### config.mk
export PLATFORM = ihp-sg13g2
export DESIGN_NAME = serial_channel_bridge_flat
export DESIGN_NICKNAME = d
export VERILOG_FILES = /design/src/rtl/serial_channel_bridge_if.sv /design/src/rtl/serial_channel_bridge.sv /design/src/flat_wrapper.sv
export SDC_FILE = /design/constraint.sdc
export NUM_CORES = 1
export LEC_CHECK = 0
export ABC_AREA = 1
export BUFFER_PORTS_ARGS = -buffer_cell sg13g2_buf_4
export CORE_MARGIN = 35
export CORE_UTILIZATION = 51
export CTS_CLUSTER_DIAMETER = 150
export DETAILED_ROUTE_END_ITERATION = 10
export PLACE_DENSITY = 0.83
export REMOVE_ABC_BUFFERS = 1
export SYNTH_ARGS = -nofsm -noshare
export SYNTH_HDL_FRONTEND = slang
export SYNTH_SLANG_ARGS = --single-unit
### constraint.sdc
create_clock -name clk -period 1.7 [get_ports clk]
set_clock_uncertainty 0.2 [all_clocks]
set_input_delay 0.085 -clock clk [delete_from_list [all_inputs] [get_ports clk]]
set_output_delay 0.085 -clock clk [all_outputs]
set_load 0.05 [all_outputs]
### src/rtl/serial_channel_bridge_if.sv
`default_nettype none
// ============================================================================
// Module   : serial_channel_bridge_if
// Brief    : Bundles the UART-side byte streams, the per-channel agent
//            reward/action streams and the error counters of the bridge.
//            The "slave" modport is the bridge's own view; "master" is the
//            environment that surrounds it.
// Revision : 1.0 - initial release
// ============================================================================
interface serial_channel_bridge_if #(
    parameter int CHANNELS = 4,
    parameter int WIDTH    = 8,
    parameter int ERR_BITS = 8
);
    // Receive core -> bridge
    logic                        rx_stb;
    logic [7:0]                  rx_dat;
    logic                        rx_err;
    logic                        rx_rdy;
    // Bridge -> transmit core
    logic                        tx_stb;
    logic [7:0]                  tx_dat;
    logic                        tx_rdy;
    // Bridge -> agents (reward path)
    logic [CHANNELS-1:0]         reward_valid;
    logic [CHANNELS*WIDTH-1:0]   reward_data;
    logic [CHANNELS-1:0]         reward_ready;
    // Agents -> bridge (action path)
    logic [CHANNELS-1:0]         action_valid;
    logic [CHANNELS*WIDTH-1:0]   action_data;
    logic [CHANNELS-1:0]         action_ready;
    // Error accounting
    logic [ERR_BITS-1:0]         rx_err_count;
    logic [ERR_BITS-1:0]         bad_chan_count;

    modport slave (
        input  rx_stb, rx_dat, rx_err, tx_rdy, reward_ready, action_valid, action_data,
        output rx_rdy, tx_stb, tx_dat, reward_valid, reward_data, action_ready,
               rx_err_count, bad_chan_count
    );

    modport master (
        output rx_stb, rx_dat, rx_err, tx_rdy, reward_ready, action_valid, action_data,
        input  rx_rdy, tx_stb, tx_dat, reward_valid, reward_data, action_ready,
               rx_err_count, bad_chan_count
    );
endinterface
`default_nettype wire

### src/rtl/serial_channel_bridge.sv
`default_nettype none
// ============================================================================
// Module   : serial_channel_bridge
// Brief    : Multiplexes CHANNELS agent reward/action streams over one
//            byte-wide UART link. Frames are a channel-index header byte
//            followed by WIDTH/8 payload bytes, LSB first. Receive side
//            demultiplexes rewards; transmit side round-robin arbitrates
//            actions. Saturating counters track rx errors and bad headers.
// Revision : 1.0 - initial release
// ============================================================================
module serial_channel_bridge #(
    parameter int CHANNELS = 4,
    parameter int WIDTH    = 8,
    parameter int ERR_BITS = 8
) (
    input  logic                   clk,
    input  logic                   rst,
    serial_channel_bridge_if.slave bus
);
    localparam int BYTES = WIDTH / 8;
    localparam int IDX_W = (BYTES > 1) ? $clog2(BYTES) : 1;
    localparam int CH_W  = (CHANNELS > 1) ? $clog2(CHANNELS) : 1;

    localparam logic [IDX_W-1:0]    c_last_idx = IDX_W'(BYTES - 1);
    localparam logic [IDX_W-1:0]    c_idx_one  = IDX_W'(1);
    localparam logic [8:0]          c_chan_lim = 9'(CHANNELS);
    localparam logic [CH_W-1:0]     c_last_ch  = CH_W'(CHANNELS - 1);
    localparam logic [ERR_BITS-1:0] c_err_max  = '1;
    localparam logic [ERR_BITS-1:0] c_err_one  = ERR_BITS'(1);

    localparam logic [1:0] c_rx_header  = 2'd0;
    localparam logic [1:0] c_rx_payload = 2'd1;
    localparam logic [1:0] c_rx_discard = 2'd2;
    localparam logic [1:0] c_rx_deliver = 2'd3;

    localparam logic [1:0] c_tx_idle    = 2'd0;
    localparam logic [1:0] c_tx_header  = 2'd1;
    localparam logic [1:0] c_tx_payload = 2'd2;

    // ------------------------------------------------------------------
    // Receive path
    // ------------------------------------------------------------------
    logic [1:0]          r_rx_state;
    logic [CH_W-1:0]     r_rx_ch;
    logic [IDX_W-1:0]    r_rx_idx;
    logic [WIDTH-1:0]    r_rx_asm;
    logic [ERR_BITS-1:0] r_rx_err_cnt;
    logic [ERR_BITS-1:0] r_bad_cnt;

    logic                w_rx_rdy;
    logic                w_rx_fire;
    logic                w_hdr_ok;
    logic                w_reward_take;
    logic [CHANNELS-1:0] w_reward_valid;

    // The bridge only stalls the receiver while a reward is waiting to be taken;
    // bit 7 of a header makes it exceed every legal channel count.
    assign w_rx_rdy      = (r_rx_state != c_rx_deliver);
    assign w_rx_fire     = bus.rx_stb && w_rx_rdy;
    assign w_hdr_ok      = ({1'b0, bus.rx_dat} < c_chan_lim);
    assign w_reward_take = (r_rx_state == c_rx_deliver) && bus.reward_ready[r_rx_ch];

    // Frame parser: header decode, payload assembly, bad-frame discard, error resync
    always_ff @(posedge clk) begin
        if (rst) begin
            r_rx_state   <= c_rx_header;
            r_rx_ch      <= '0;
            r_rx_idx     <= '0;
            r_rx_asm     <= '0;
            r_rx_err_cnt <= '0;
            r_bad_cnt    <= '0;
        end else if (w_rx_fire && bus.rx_err) begin
            if (r_rx_err_cnt != c_err_max) begin
                r_rx_err_cnt <= r_rx_err_cnt + c_err_one;
            end
            r_rx_state <= c_rx_header;
        end else if (w_rx_fire) begin
            case (r_rx_state)
                c_rx_header: begin
                    r_rx_idx <= '0;
                    if (w_hdr_ok) begin
                        r_rx_ch    <= bus.rx_dat[CH_W-1:0];
                        r_rx_state <= c_rx_payload;
                    end else begin
                        if (r_bad_cnt != c_err_max) begin
                            r_bad_cnt <= r_bad_cnt + c_err_one;
                        end
                        r_rx_state <= c_rx_discard;
                    end
                end
                c_rx_payload: begin
                    r_rx_asm[{r_rx_idx, 3'b000} +: 8] <= bus.rx_dat;
                    if (r_rx_idx == c_last_idx) begin
                        r_rx_state <= c_rx_deliver;
                    end else begin
                        r_rx_idx <= r_rx_idx + c_idx_one;
                    end
                end
                c_rx_discard: begin
                    if (r_rx_idx == c_last_idx) begin
                        r_rx_state <= c_rx_header;
                    end else begin
                        r_rx_idx <= r_rx_idx + c_idx_one;
                    end
                end
                default: ;
            endcase
        end else if (w_reward_take) begin
            r_rx_state <= c_rx_header;
        end
    end

    // Reward valid is raised only on the channel named by the frame header
    always_comb begin
        w_reward_valid = '0;
        if (r_rx_state == c_rx_deliver) begin
            w_reward_valid[r_rx_ch] = 1'b1;
        end
    end

    // The assembled payload is broadcast; only the valid bit selects a channel
    for (genvar gi = 0; gi < CHANNELS; gi++) begin : g_reward_rep
        assign bus.reward_data[gi*WIDTH +: WIDTH] = r_rx_asm;
    end

    assign bus.rx_rdy         = w_rx_rdy;
    assign bus.reward_valid   = w_reward_valid;
    assign bus.rx_err_count   = r_rx_err_cnt;
    assign bus.bad_chan_count = r_bad_cnt;

    // ------------------------------------------------------------------
    // Transmit path
    // ------------------------------------------------------------------
    logic [1:0]          r_tx_state;
    logic [CH_W-1:0]     r_tx_ch;
    logic [IDX_W-1:0]    r_tx_idx;
    logic [WIDTH-1:0]    r_tx_data;
    logic [CH_W-1:0]     r_rr_last;

    logic [CH_W:0]       w_pick;
    logic [CH_W-1:0]     w_grant;
    logic                w_grant_ok;
    logic                w_tx_stb;
    logic                w_tx_fire;
    logic [7:0]          w_tx_dat;
    logic [CHANNELS-1:0] w_action_ready;

    // Returns {found, channel}: first requester after 'last', wrapping around.
    // Scanning from the farthest offset down lets the nearest one win.
    function automatic logic [CH_W:0] rr_pick(input logic [CHANNELS-1:0] req,
                                              input logic [CH_W-1:0]     last);
        logic [CH_W:0] pick;
        logic [8:0]    cand;
        pick = '0;
        for (int i = CHANNELS; i >= 1; i--) begin
            cand = 9'(last) + 9'(i);
            if (cand >= c_chan_lim) begin
                cand = cand - c_chan_lim;
            end
            if (req[cand[CH_W-1:0]]) begin
                pick = {1'b1, cand[CH_W-1:0]};
            end
        end
        return pick;
    endfunction

    assign w_pick     = rr_pick(bus.action_valid, r_rr_last);
    assign w_grant    = w_pick[CH_W-1:0];
    assign w_grant_ok = (r_tx_state == c_tx_idle) && w_pick[CH_W];
    assign w_tx_stb   = (r_tx_state != c_tx_idle);
    assign w_tx_fire  = w_tx_stb && bus.tx_rdy;

    // Grant is combinational so the agent sees its accept in the arbitration cycle
    always_comb begin
        w_action_ready = '0;
        if (w_grant_ok) begin
            w_action_ready[w_grant] = 1'b1;
        end
    end

    // Byte presented to the transmit core: header index, then latched payload
    always_comb begin
        w_tx_dat = '0;
        case (r_tx_state)
            c_tx_header:  w_tx_dat[CH_W-1:0] = r_tx_ch;
            c_tx_payload: w_tx_dat = r_tx_data[{r_tx_idx, 3'b000} +: 8];
            default:      w_tx_dat = '0;
        endcase
    end

    // Frame serializer: latch the granted action, then emit header and payload
    always_ff @(posedge clk) begin
        if (rst) begin
            r_tx_state <= c_tx_idle;
            r_tx_ch    <= '0;
            r_tx_idx   <= '0;
            r_tx_data  <= '0;
            r_rr_last  <= c_last_ch;
        end else begin
            case (r_tx_state)
                c_tx_idle: begin
                    if (w_grant_ok) begin
                        r_tx_data  <= bus.action_data[w_grant*WIDTH +: WIDTH];
                        r_tx_ch    <= w_grant;
                        r_rr_last  <= w_grant;
                        r_tx_state <= c_tx_header;
                    end
                end
                c_tx_header: begin
                    if (w_tx_fire) begin
                        r_tx_idx   <= '0;
                        r_tx_state <= c_tx_payload;
                    end
                end
                c_tx_payload: begin
                    if (w_tx_fire) begin
                        if (r_tx_idx == c_last_idx) begin
                            r_tx_state <= c_tx_idle;
                        end else begin
                            r_tx_idx <= r_tx_idx + c_idx_one;
                        end
                    end
                end
                default: r_tx_state <= c_tx_idle;
            endcase
        end
    end

    assign bus.tx_stb       = w_tx_stb;
    assign bus.tx_dat       = w_tx_dat;
    assign bus.action_ready = w_action_ready;
endmodule
`default_nettype wire

### src/flat_wrapper.sv
// flat-port wrapper written by rule: the top's interface ports become plain ports
module serial_channel_bridge_flat 
#(
    parameter int CHANNELS = 4,
    parameter int WIDTH    = 8,
    parameter int ERR_BITS = 8
)
  (clk, rst, bus_rx_stb, bus_rx_dat, bus_rx_err, bus_tx_rdy, bus_reward_ready, bus_action_valid, bus_action_data, bus_rx_rdy, bus_tx_stb, bus_tx_dat, bus_reward_valid, bus_reward_data, bus_action_ready, bus_rx_err_count, bus_bad_chan_count);
  serial_channel_bridge_if #(.CHANNELS(CHANNELS), .WIDTH(WIDTH), .ERR_BITS(ERR_BITS)) bus_i ();
  input  logic clk;
  input  logic rst;
  input wire logic [$bits(bus_i.rx_stb)-1:0] bus_rx_stb;
  input wire logic [$bits(bus_i.rx_dat)-1:0] bus_rx_dat;
  input wire logic [$bits(bus_i.rx_err)-1:0] bus_rx_err;
  input wire logic [$bits(bus_i.tx_rdy)-1:0] bus_tx_rdy;
  input wire logic [$bits(bus_i.reward_ready)-1:0] bus_reward_ready;
  input wire logic [$bits(bus_i.action_valid)-1:0] bus_action_valid;
  input wire logic [$bits(bus_i.action_data)-1:0] bus_action_data;
  output wire logic [$bits(bus_i.rx_rdy)-1:0] bus_rx_rdy;
  output wire logic [$bits(bus_i.tx_stb)-1:0] bus_tx_stb;
  output wire logic [$bits(bus_i.tx_dat)-1:0] bus_tx_dat;
  output wire logic [$bits(bus_i.reward_valid)-1:0] bus_reward_valid;
  output wire logic [$bits(bus_i.reward_data)-1:0] bus_reward_data;
  output wire logic [$bits(bus_i.action_ready)-1:0] bus_action_ready;
  output wire logic [$bits(bus_i.rx_err_count)-1:0] bus_rx_err_count;
  output wire logic [$bits(bus_i.bad_chan_count)-1:0] bus_bad_chan_count;
  assign bus_i.rx_stb = bus_rx_stb;
  assign bus_i.rx_dat = bus_rx_dat;
  assign bus_i.rx_err = bus_rx_err;
  assign bus_i.tx_rdy = bus_tx_rdy;
  assign bus_i.reward_ready = bus_reward_ready;
  assign bus_i.action_valid = bus_action_valid;
  assign bus_i.action_data = bus_action_data;
  assign bus_rx_rdy = bus_i.rx_rdy;
  assign bus_tx_stb = bus_i.tx_stb;
  assign bus_tx_dat = bus_i.tx_dat;
  assign bus_reward_valid = bus_i.reward_valid;
  assign bus_reward_data = bus_i.reward_data;
  assign bus_action_ready = bus_i.action_ready;
  assign bus_rx_err_count = bus_i.rx_err_count;
  assign bus_bad_chan_count = bus_i.bad_chan_count;
  serial_channel_bridge #(.CHANNELS(CHANNELS), .WIDTH(WIDTH), .ERR_BITS(ERR_BITS)) u_core (.clk(clk), .rst(rst), .bus(bus_i));
endmodule
# After elaboration in Yosys (flattened, before gate mapping)
# Cells that the tools add are included.
[word_totals]
ff_bits = 44
inputBits = 53
out_inout_bits = 66
elab_cells = 126
[classes]
addsub = 13
magnitude_cmp = 13
eq_ne = 15
shifts = 4
muxes = 44
n_bitwise = 2
n_reduce_logical = 24
[ops]
columns = ["cell", "n"]
rows = [
  ["32-bit by 6-bit indexed part select with 8-bit output", 1],
  ["2-bit 2-to-1 mux", 13],
  ["2-bit by 3-bit less-than comparator with 1-bit output (second input constant)", 6],
  ["8-bit by 1-bit adder with 8-bit output (second input constant)", 2],
  ["8-bit != test (second input constant)", 2],
  ["3-bit 2-to-1 mux", 4],
  ["2-bit one-hot mux with 3 select lines", 2],
  ["4-bit AND reduction", 3],
  ["1-bit 2-to-1 mux", 11],
  ["1-bit binary-select mux with 2-bit select", 5],
  ["3-bit >= comparator (second input constant)", 3],
  ["3-bit AND reduction", 3],
  ["8-bit bitwise mux", 1],
  ["8-bit by 3-bit less-than comparator with 1-bit output (second input constant)", 1],
  ["4-bit 2-to-1 mux", 2],
  ["2-bit nonzero test", 4],
  ["8-bit by 6-bit variable shift with 8-bit output (first input constant)", 1],
  ["8-bit by 5-bit indexed part select with 8-bit output", 1],
  ["8-bit by 6-bit indexed part select with 8-bit output", 1],
  ["2-bit by 1-bit subtractor with 2-bit output (second input constant)", 4],
  ["1-bit logical AND", 7],
  ["2-bit by 2-bit adder with 3-bit output (second input constant)", 2],
  ["2-bit == test (second input constant)", 3],
  ["6-bit 2-to-1 mux", 1],
  ["other kinds (19)", 32],
]

# Longest topological paths before layout
# Gate-level depths: netlist of run 1.
[logic_depth]
depth_word = 14
mapped_depth = 14
ltp_nobuf = 13

# Worst setup path before layout of run 1
# No wires, ideal clock.
[synth_timing]
kind = "register to output"
from = "reg u_core.r_tx_state[1]"
to = "out bus_action_ready[0]"
t_arrival_ps = 1439
required_ps = 1415
path_slack_ps = -24
path_stages_with_launch = 7
path_buffers = 1
cell_sequence = "dfrbpq_1 inv_1 nand2b_1 a21oi_1 inv_1 buf_1 nor3_1"
[synth_between]
elab_chain_len = 3
[synth_lines]
columns = ["element", "line_no", "rtl"]
rows = [
  ["start, declared", "serial_channel_bridge.sv:134", "logic [1:0] r_tx_state;"],
  ["start signal, assigned", "serial_channel_bridge.sv:194", "r_tx_state <= c_tx_idle;"],
  ["start signal, assigned", "serial_channel_bridge.sv:206", "r_tx_state <= c_tx_header;"],
  ["start signal, assigned", "serial_channel_bridge.sv:212", "r_tx_state <= c_tx_payload;"],
  ["2-bit logical NOT", "serial_channel_bridge.sv:169", "assign w_grant_ok = (r_tx_state == c_tx_idle) && w_pick[CH_W];"],
  ["1-bit logical AND", "serial_channel_bridge.sv:169", ""],
  ["4-bit 2-to-1 mux", "serial_channel_bridge.sv:176", "if (w_grant_ok) begin"],
  ["end, declared", "flat_wrapper.sv:24", "output wire logic [$bits(bus_i.action_ready)-1:0] bus_action_ready;"],
]
# Every way passes these cells.

# Worst setup path after layout of run 1
[layout_timing]
from = "reg u_core.r_rr_last[0]"
to = "reg u_core.r_tx_data[5]"
[layout_between]
elab_chain_len = 11
word_cells_on_any_way = 31
classes_between = "add/sub: 8; order compare: 4; shift: 1; mux: 16; reduce/logical: 2"
[layout_lines]
columns = ["element", "line_no", "rtl"]
rows = [
  ["start, declared", "serial_channel_bridge.sv:138", "logic [CH_W-1:0] r_rr_last;"],
  ["start signal, assigned", "serial_channel_bridge.sv:198", "r_rr_last <= c_last_ch;"],
  ["start signal, assigned", "serial_channel_bridge.sv:205", "r_rr_last <= w_grant;"],
  ["2-bit by 3-bit adder with 4-bit output", "serial_channel_bridge.sv:156", "cand = 9'(last) + 9'(i);"],
  ["4-bit by 3-bit >= comparator with 1-bit output / 2-bit by 1-bit subtractor with 2-bit output (equally long branches)", "serial_channel_bridge.sv:157, serial_channel_bridge.sv:158", ""],
  ["2-bit 2-to-1 mux", "serial_channel_bridge.sv:157", "if (cand >= c_chan_lim) begin"],
  ["1-bit binary-select mux with 2-bit select", "serial_channel_bridge.sv:160", "if (req[cand[CH_W-1:0]]) begin"],
  ["1-bit 2-to-1 mux (implied by the code)", "serial_channel_bridge.sv:160", ""],
  ["3-bit 2-to-1 mux (3 in series)", "serial_channel_bridge.sv:160", ""],
  ["3-bit 2-to-1 mux (*)", "serial_channel_bridge.sv:160", ""],
  ["branches (longest 2 deep; another with 32-bit by 6-bit indexed part select with 8-bit output)", "-", ""],
  ["end signal, assigned", "serial_channel_bridge.sv:203", "r_tx_data <= bus.action_data[w_grant*WIDTH +: WIDTH];"],
  ["end, declared", "serial_channel_bridge.sv:137", "logic [WIDTH-1:0] r_tx_data;"],
]
# Mark *: on every way between the ends. The select of a mux whose other input is x is not followed.
# A chain may end at the register's enable or synchronous reset.

==> impl_metrics.json, run 1 <==
{
  "finalCriticalPeriod_ns": 1.87,
  "insertion_delay_ns": 0.23,
  "totalPowerFinal_w": 0.00388,
  "period_share_pct": 110,
  "num_antenna_cells": 0,
  "syn_area_mm2": 0.00482,
  "critical-path-top-delay-family": "simple AND/OR/NAND/NOR gates",
  "worstMarginPinSlew_ns": 0.191,
  "grt_pass1_vias": 3154,
  "io_pins": 119,
  "wirelength_mm": 19.1,
  "antenna_found_initial": 0,
  "cap_viol_max_count": 0,
  "cts_root_buffer": "buf_4",
  "grt_max_degree": 9,
  "critPathLaunchType": "flip-flop",
  "hold_path_end": "u_core.r_tx_ch[1]",
  "clock-sinks": 42,
  "worst_setup_path_end_kind": "flip-flop",
  "reg2regPathDepth": 13,
  "hold_depth": 2,
  "status": "complete, but fails checks",
  "layout_common_cells": "124 x buf_4, 46 x inv_1, 46 x dlygate4sd3_1",
  "place_area_mm2": 0.00666,
  "r2r-end": "u_core.r_tx_data[5]",
  "synth_cell_types": 27,
  "crit_chain": "inv_4 -> nand2_1 -> nand2_2 -> nand2_1 -> nand3_1 -> nand3_1 -> nand2_2 -> buf_1 -> nor2_2 -> nand2_1 -> nand3_1 -> nor2b_1 -> nor2b_1",
  "fmax_mhz": 536,
  "yosysWarnings": 1,
  "cp_num_buf_inv": 2,
  "cts_buffers": 9,
  "nWellTaps": 0,
  "seq_area_frac_synth_pct": 42.7,
  "hpwl_mm": 11.7,
  "drive_gt1_share_pct": 31.2,
  "tritoncts": "done",
  "start_util_pct": 54.8,
  "nets": 646,
  "route.vias.total": 3539,
  "utilization_pct": 90.0,
  "final_common_cell": "buf_4",
  "avgRoutedWirePerCell_um": 32.0,
  "area_growth_pct": 64.3,
  "timing.final.ws_setup_ns": -0.166,
  "clkSlewWorstSetupHoldPaths_ns": 0.05,
  "fin_area_mm2": 0.00792,
  "htreeDepth": 3,
  "avgViaCountPerCell": 5.93,
  "overflow": 0,
  "ant_nets": 0,
  "fanout_violations": 0,
  "violations": "setup timing",
  "hp-class": "reg -> reg",
  "die_y_um": 167,
  "clk_path_buf_depth": 2,
  "p_leak_nw": 149,
  "cp_slowest_cell": "dfrbpq_2",
  "reg2reg_from": "u_core.r_rr_last[0]",
  "avgSynthCellArea_um2": 13.0,
  "relSlewSlack_pct": 92.4,
  "slew_violations": 0,
  "hp-start": "u_core.r_tx_ch[1]",
  "finalWeightedCongestion": 0.618,
  "dr.pass1.iters": 5,
  "cp.arrival_ns": 1.76,
  "grt_pass1_wl_mm": 24.8,
  "dieArea_mm2": 0.0280,
  "crit_fanout": 8,
  "synthCells": 370,
  "dr.first_iter.drc_count": 413,
  "r2r_slack_ns": -0.17,
  "max_stage_delay_ns": 0.26,
  "max-vdd-ir-drop_mv": 9.66,
  "die_width_um": 167,
  "setup_viol": 13,
  "hold_viol": 0,
  "fin_hold_ws_ns": 0.120,
  "fillCellCount": 230,
  "rsz0062_at_grt": "yes",
  "path_class": "reg -> reg",
  "synth_seq_cells": 42,
  "track_usage_pct": 7.96,
  "worstPathRequired_ns": 1.59,
  "drc_errors": 0,
  "row_count": 24,
  "port_buffers": 118,
  "core_mm2": 0.00880,
  "p_per_area_mw_per_mm2": 490,
  "preCtsSetupSlack_ns": 0.100
}
==> report_power, final <==
group | internal, W | switching (W)
Combinational | 0.000768 | 0.00110
Sequential | 0.00151 | 0.0000646
Clock | 0.000205 | 0.000238
==> Yosys cell counts <==
cell type | n | area share, %
nand2_1 | 47 | 7.1
nand2b_1 | 1 | 0.19
nor3_1 | 20 | 3.8
inv_1 | 42 | 4.7
a21oi_1 | 43 | 8.1
or3_1 | 1 | 0.26
xnor2_1 | 2 | 0.60
buf_1 | 31 | 4.7
nor2b_2 | 6 | 1.6
dfrbpq_1 | 42 | 43
buf_4 | 1 | 0.30
nor2_1 | 35 | 5.3
nor3_2 | 1 | 0.34
and3_1 | 1 | 0.26
inv_4 | 2 | 0.45
nand3_1 | 37 | 7.0
nand2_2 | 7 | 1.6
and2_1 | 1 | 0.19
buf_8 | 1 | 0.49
a21oi_2 | 1 | 0.30
tiehi | 1 | 0.15
o21ai_1 | 17 | 3.2
and4_1 | 1 | 0.30
nor2_2 | 7 | 1.6
buf_16 | 1 | 0.94
nand4_1 | 1 | 0.23
nor2b_1 | 20 | 3.8
==> through the flow <==
stage,TNS [ns],cells
2_1_floorplan,-0.0725,377
3_3_place_gp,0,513
3_5_place_dp,0,513
4_1_cts,0,574
5_1_grt,-2.01,597
6_report,-1.18,597
==> worst reg2reg max path, stage delays in order, from the launching register on <==
cell and delay (ns):
dfrbpq_2 0.26, inv_4 0.06, nand2_1 0.07, nand2_2 0.11, nand2_1 0.07, nand3_1 0.19
nand3_1 0.12, nand2_2 0.11, buf_1 0.11, nor2_2 0.16, nand2_1 0.09, nand3_1 0.06
nor2b_1 0.05, nor2b_1 0.09
==> area by class of cell <==
type | count | area [um^2] | share of cell area [%]
inverters | 44 | 254 | 3.21
multi-input cells | 249 | 2290 | 28.9
clock buffers | 9 | 131 | 1.65
flip-flops and latches | 42 | 2060 | 26.0
repair buffers | 205 | 2850 | 35.9
tie cells | 42 | 305 | 3.85
clock inverters | 6 | 32.7 | 0.412
==> worst max-delay path by stage <==
stage	start	endpoint	slack, ns	cells past startpoint
after floorplan	u_core.r_tx_state[1]	bus_action_ready[0]	-0.07	5
after global placement	u_core.r_rr_last[0]	u_core.r_tx_data[5]	0.17	13
after detailed placement	u_core.r_rr_last[0]	u_core.r_tx_data[5]	0.10	13
after CTS	u_core.r_rr_last[0]	bus_action_ready[0]	0.005	8
after global routing	u_core.r_rr_last[0]	u_core.r_tx_data[5]	-0.23	13
final	u_core.r_rr_last[0]	u_core.r_tx_data[5]	-0.17	13
==> timing repair <==
action	4_1_cts	5_1_grt
resized for setup	8	34
pin swaps	0	13
hold buffers	46	0
hold endpoints to repair	30	0
setup endpoints to repair	4	16
setup buffers	0	23
==> state kept, by name, summed over array words and instances (netlist names) <==
signal and cells:
u_core.bus.bad_chan_count 8, u_core.bus.rx_err_count 8, u_core.r_rx_asm 8, u_core.r_tx_data 8, u_core.r_rr_last 2, u_core.r_rx_ch 2
u_core.r_rx_state 2, u_core.r_tx_ch 2, u_core.r_tx_state 2
==> kinds of logic after synthesis <==
group / count (synthesis) / synth area share [%]
compound gates: 61 / 11.6
xor+xnor: 2 / 0.602
simple gates: 186 / 33.4
other cells: 1 / 0.151
flops: 42 / 42.7
buf+inv: 78 / 11.6
==> per-layer routing <==
layer	wire, um	global-route usage (%)	up-vias
Metal5	62	0	-
Metal2	9040	19.3	1645
Metal1	-	-	1614
Metal4	1610	0.434	15
Metal3	8420	12.8	265
Power figures use the tool's default switching activity.
==> inputs of run 2 (changes only) <==
--- a/config.mk
+++ b/config.mk
@@ -5,10 +5,9 @@
 export SDC_FILE = /design/constraint.sdc
 export NUM_CORES = 1
 export LEC_CHECK = 0
-export ABC_AREA = 1
 export BUFFER_PORTS_ARGS = -buffer_cell sg13g2_buf_4
 export CORE_MARGIN = 35
-export CORE_UTILIZATION = 51
+export CORE_UTILIZATION = 50
 export CTS_CLUSTER_DIAMETER = 150
 export DETAILED_ROUTE_END_ITERATION = 10
 export PLACE_DENSITY = 0.83
==> impl_metrics.json, run 2 <==
{
  "ant_nets": 0,
  "reg2reg_from": "u_core.r_rx_state[0]",
  "synthSimpleGateAreaFrac_pct": 24.9,
  "hpwl_mm": 10.7,
  "fin_hold_ws_ns": 0.0233,
  "path_class": "reg -> out",
  "hold_path_end": "u_core.r_tx_data[2]",
  "p_leak_nw": 179,
  "route.vias.total": 2323,
  "area_growth_pct": 46.6,
  "fillCellCount": 358,
  "dp.cells": 414,
  "r2r_slack_ns": 0.24,
  "place_area_mm2": 0.00630,
  "synth_cell_types": 32,
  "num_antenna_cells": 0,
  "layoutNonFillerInstCount": 440,
  "row_count": 24,
  "multi_input_area_mm2": 0.00206,
  "dr.pass1.iters": 4,
  "yosys.area.top_type_share_pct": 45.4,
  "preCtsSetupSlack_ns": 0.265,
  "fin_area_mm2": 0.00665,
  "start_util_pct": 52.6,
  "grt_max_degree": 9,
  "insertion_delay_ns": 0.23,
  "dr.first_iter.drc_count": 150,
  "final_common_cell": "buf_4",
  "cap_viol_max_count": 0,
  "clock-sinks": 42,
  "core_mm2": 0.00862,
  "wirelength_mm": 13.1,
  "cp.arrival_ns": 1.31,
  "synth_seq_cells": 42,
  "hp-start": "bus_action_data[10]",
  "route.top_layer_used": "Metal4",
  "layout.area.seq_mm2": 0.00206,
  "cts_root_buffer": "buf_4",
  "max-vdd-ir-drop_mv": 2.65,
  "syn_area_mm2": 0.00454,
  "slew_violations": 0,
  "critPathLaunchType": "flip-flop",
  "relSlewSlack_pct": 87.7,
  "drive_gt1_share_pct": 30.0,
  "rsz0062_at_grt": "no",
  "reg2regPathDepth": 5,
  "nWellTaps": 0,
  "layout_common_cells": "128 x buf_4, 42 x dfrbpq_1, 42 x tiehi",
  "die_y_um": 165,
  "drc_errors": 0,
  "worstMarginPinSlew_ns": 0.310,
  "hold_viol": 0,
  "avgSynthCellArea_um2": 16.1,
  "setup_viol": 0,
  "worstPathRequired_ns": 1.41,
  "synth_area_leaders": "dfrbpq_1 45%, mux4_1 7.6%, buf_1 5.0%",
  "synth_top_cell_by_area": "dfrbpq_1",
  "synth_comb_area_leader": "simple AND/OR/NAND/NOR gates",
  "hp-class": "in -> reg",
  "worst_setup_path_end_kind": "output port",
  "synth_most_common_cell": "dfrbpq_1",
  "grt_pass1_wl_mm": 18.7,
  "cts_buffers": 9,
  "timing.final.ws_setup_ns": 0.106,
  "avgViaCountPerCell": 5.28,
  "finalCriticalPeriod_ns": 1.59,
  "htreeDepth": 3,
  "fmax_mhz": 627,
  "fanout_violations": 0,
  "dr_wl_metal4_um": 166,
  "dieArea_mm2": 0.0273,
  "p_per_area_mw_per_mm2": 337,
  "status": "complete, no violations",
  "ys.flop_type": "dfrbpq_1",
  "nets": 489,
  "track_usage_pct": 6.45,
  "antenna_found_initial": 0,
  "period_share_pct": 93.8,
  "port_buffers": 118,
  "yosysWarnings": 1,
  "clkSlewWorstSetupHoldPaths_ns": 0.04,
  "synthTopCellsByCount": "42 x dfrbpq_1, 31 x buf_1, 30 x nor2_1",
  "io_pins": 119,
  "finalWeightedCongestion": 0.624,
  "overflow": 0,
  "r2r-end": "u_core.bus.rx_err_count[6]",
  "crit_fanout": 7,
  "synthMuxAreaShare_pct": 8.76,
  "hold_depth": 3,
  "cts_setup_buffers": 0,
  "synth_compound_area_share_pct": 8.32,
  "wl_metal3_mm": 7.17,
  "tritoncts": "done",
  "grt_pass1_vias": 2487,
  "metal2_length_mm": 5.79,
  "avgRoutedWirePerCell_um": 29.8,
  "seq_area_frac_synth_pct": 45.4,
  "clk_path_buf_depth": 2,
  "synthXorXnorAreaFrac_pct": 3.52,
  "synthCells": 281,
  "die_width_um": 165
}
[run 2: through the flow]
step	util, %	TNS, ns	power, W
final	77.1	0	0.00224
after global placement	73.1	0	0.00180
after CTS	77.1	0	0.00225
after floorplan	-	-0.00249	0.00165
after detailed placement	73.1	0	0.00181
after global routing	77.1	0	0.00232
[run 2: kinds of logic after synthesis]
kind of cell              after synthesis
muxes                                  12
buffers and inverters                  52
DFF                                    42
other                                   1
and+or+nand+nor                       126
xor gates and xnor gates               11
AOI/OAI and AO/OA                      37
[run 2: report_power, final]
part / internal [W] / switching, W
clock network: 0.000205 / 0.000228
registers: 0.00140 / 0.0000222
logic: 0.000210 / 0.000183
[run 2: final cells by class]
| class | instances | share of cell area, % |
|---|---|---|
| inverter | 15 | 1.23 |
| tie | 42 | 4.58 |
| sequential | 42 | 30.9 |
| multi-input combinational | 186 | 31.0 |
| timing repair buffer | 140 | 29.8 |
| clock inverter | 6 | 0.491 |
| clock buffer | 9 | 1.96 |
[run 2: routing by layer]
layer | global-route usage [%] | up-vias
Metal1 | - | 1243
Metal2 | 13.5 | 1056
Metal3 | 12.3 | 24
Metal4 | 0 | 0
Metal5 | 0 | -
[run 2: repair_timing]
| item | CTS | global route |
|---|---|---|
| hold endpoints to repair | 25 | 0 |
| resized for setup | 0 | 1 |
| setup endpoints to repair | 0 | 1 |
| hold buffers | 11 | 0 |
[run 2: worst max-delay path: stages, from the launching register on]
cell and delay (ns):
dfrbpq_1 0.20, nand2b_1 0.09, a21o_1 0.10, nand3_1 0.10
buf_4 0.13, buf_1 0.13, nor3_1 0.15, buf_4 0.17
[run 2: how the worst max path moves through the flow]
stage,slack (ns),endpoint,cells after the start,from
CTS,0.06,bus_action_ready[0],7,u_core.r_rr_last[0]
global route,0.01,bus_action_ready[0],7,u_core.r_rr_last[0]
finish,0.11,bus_action_ready[0],7,u_core.r_rr_last[0]
global placement,0.29,u_core.r_tx_data[0],7,bus_action_valid[3]
detailed placement,0.26,u_core.r_tx_data[1],7,bus_action_valid[3]
floorplan,-0.002,bus_action_ready[0],4,u_core.r_rr_last[0]
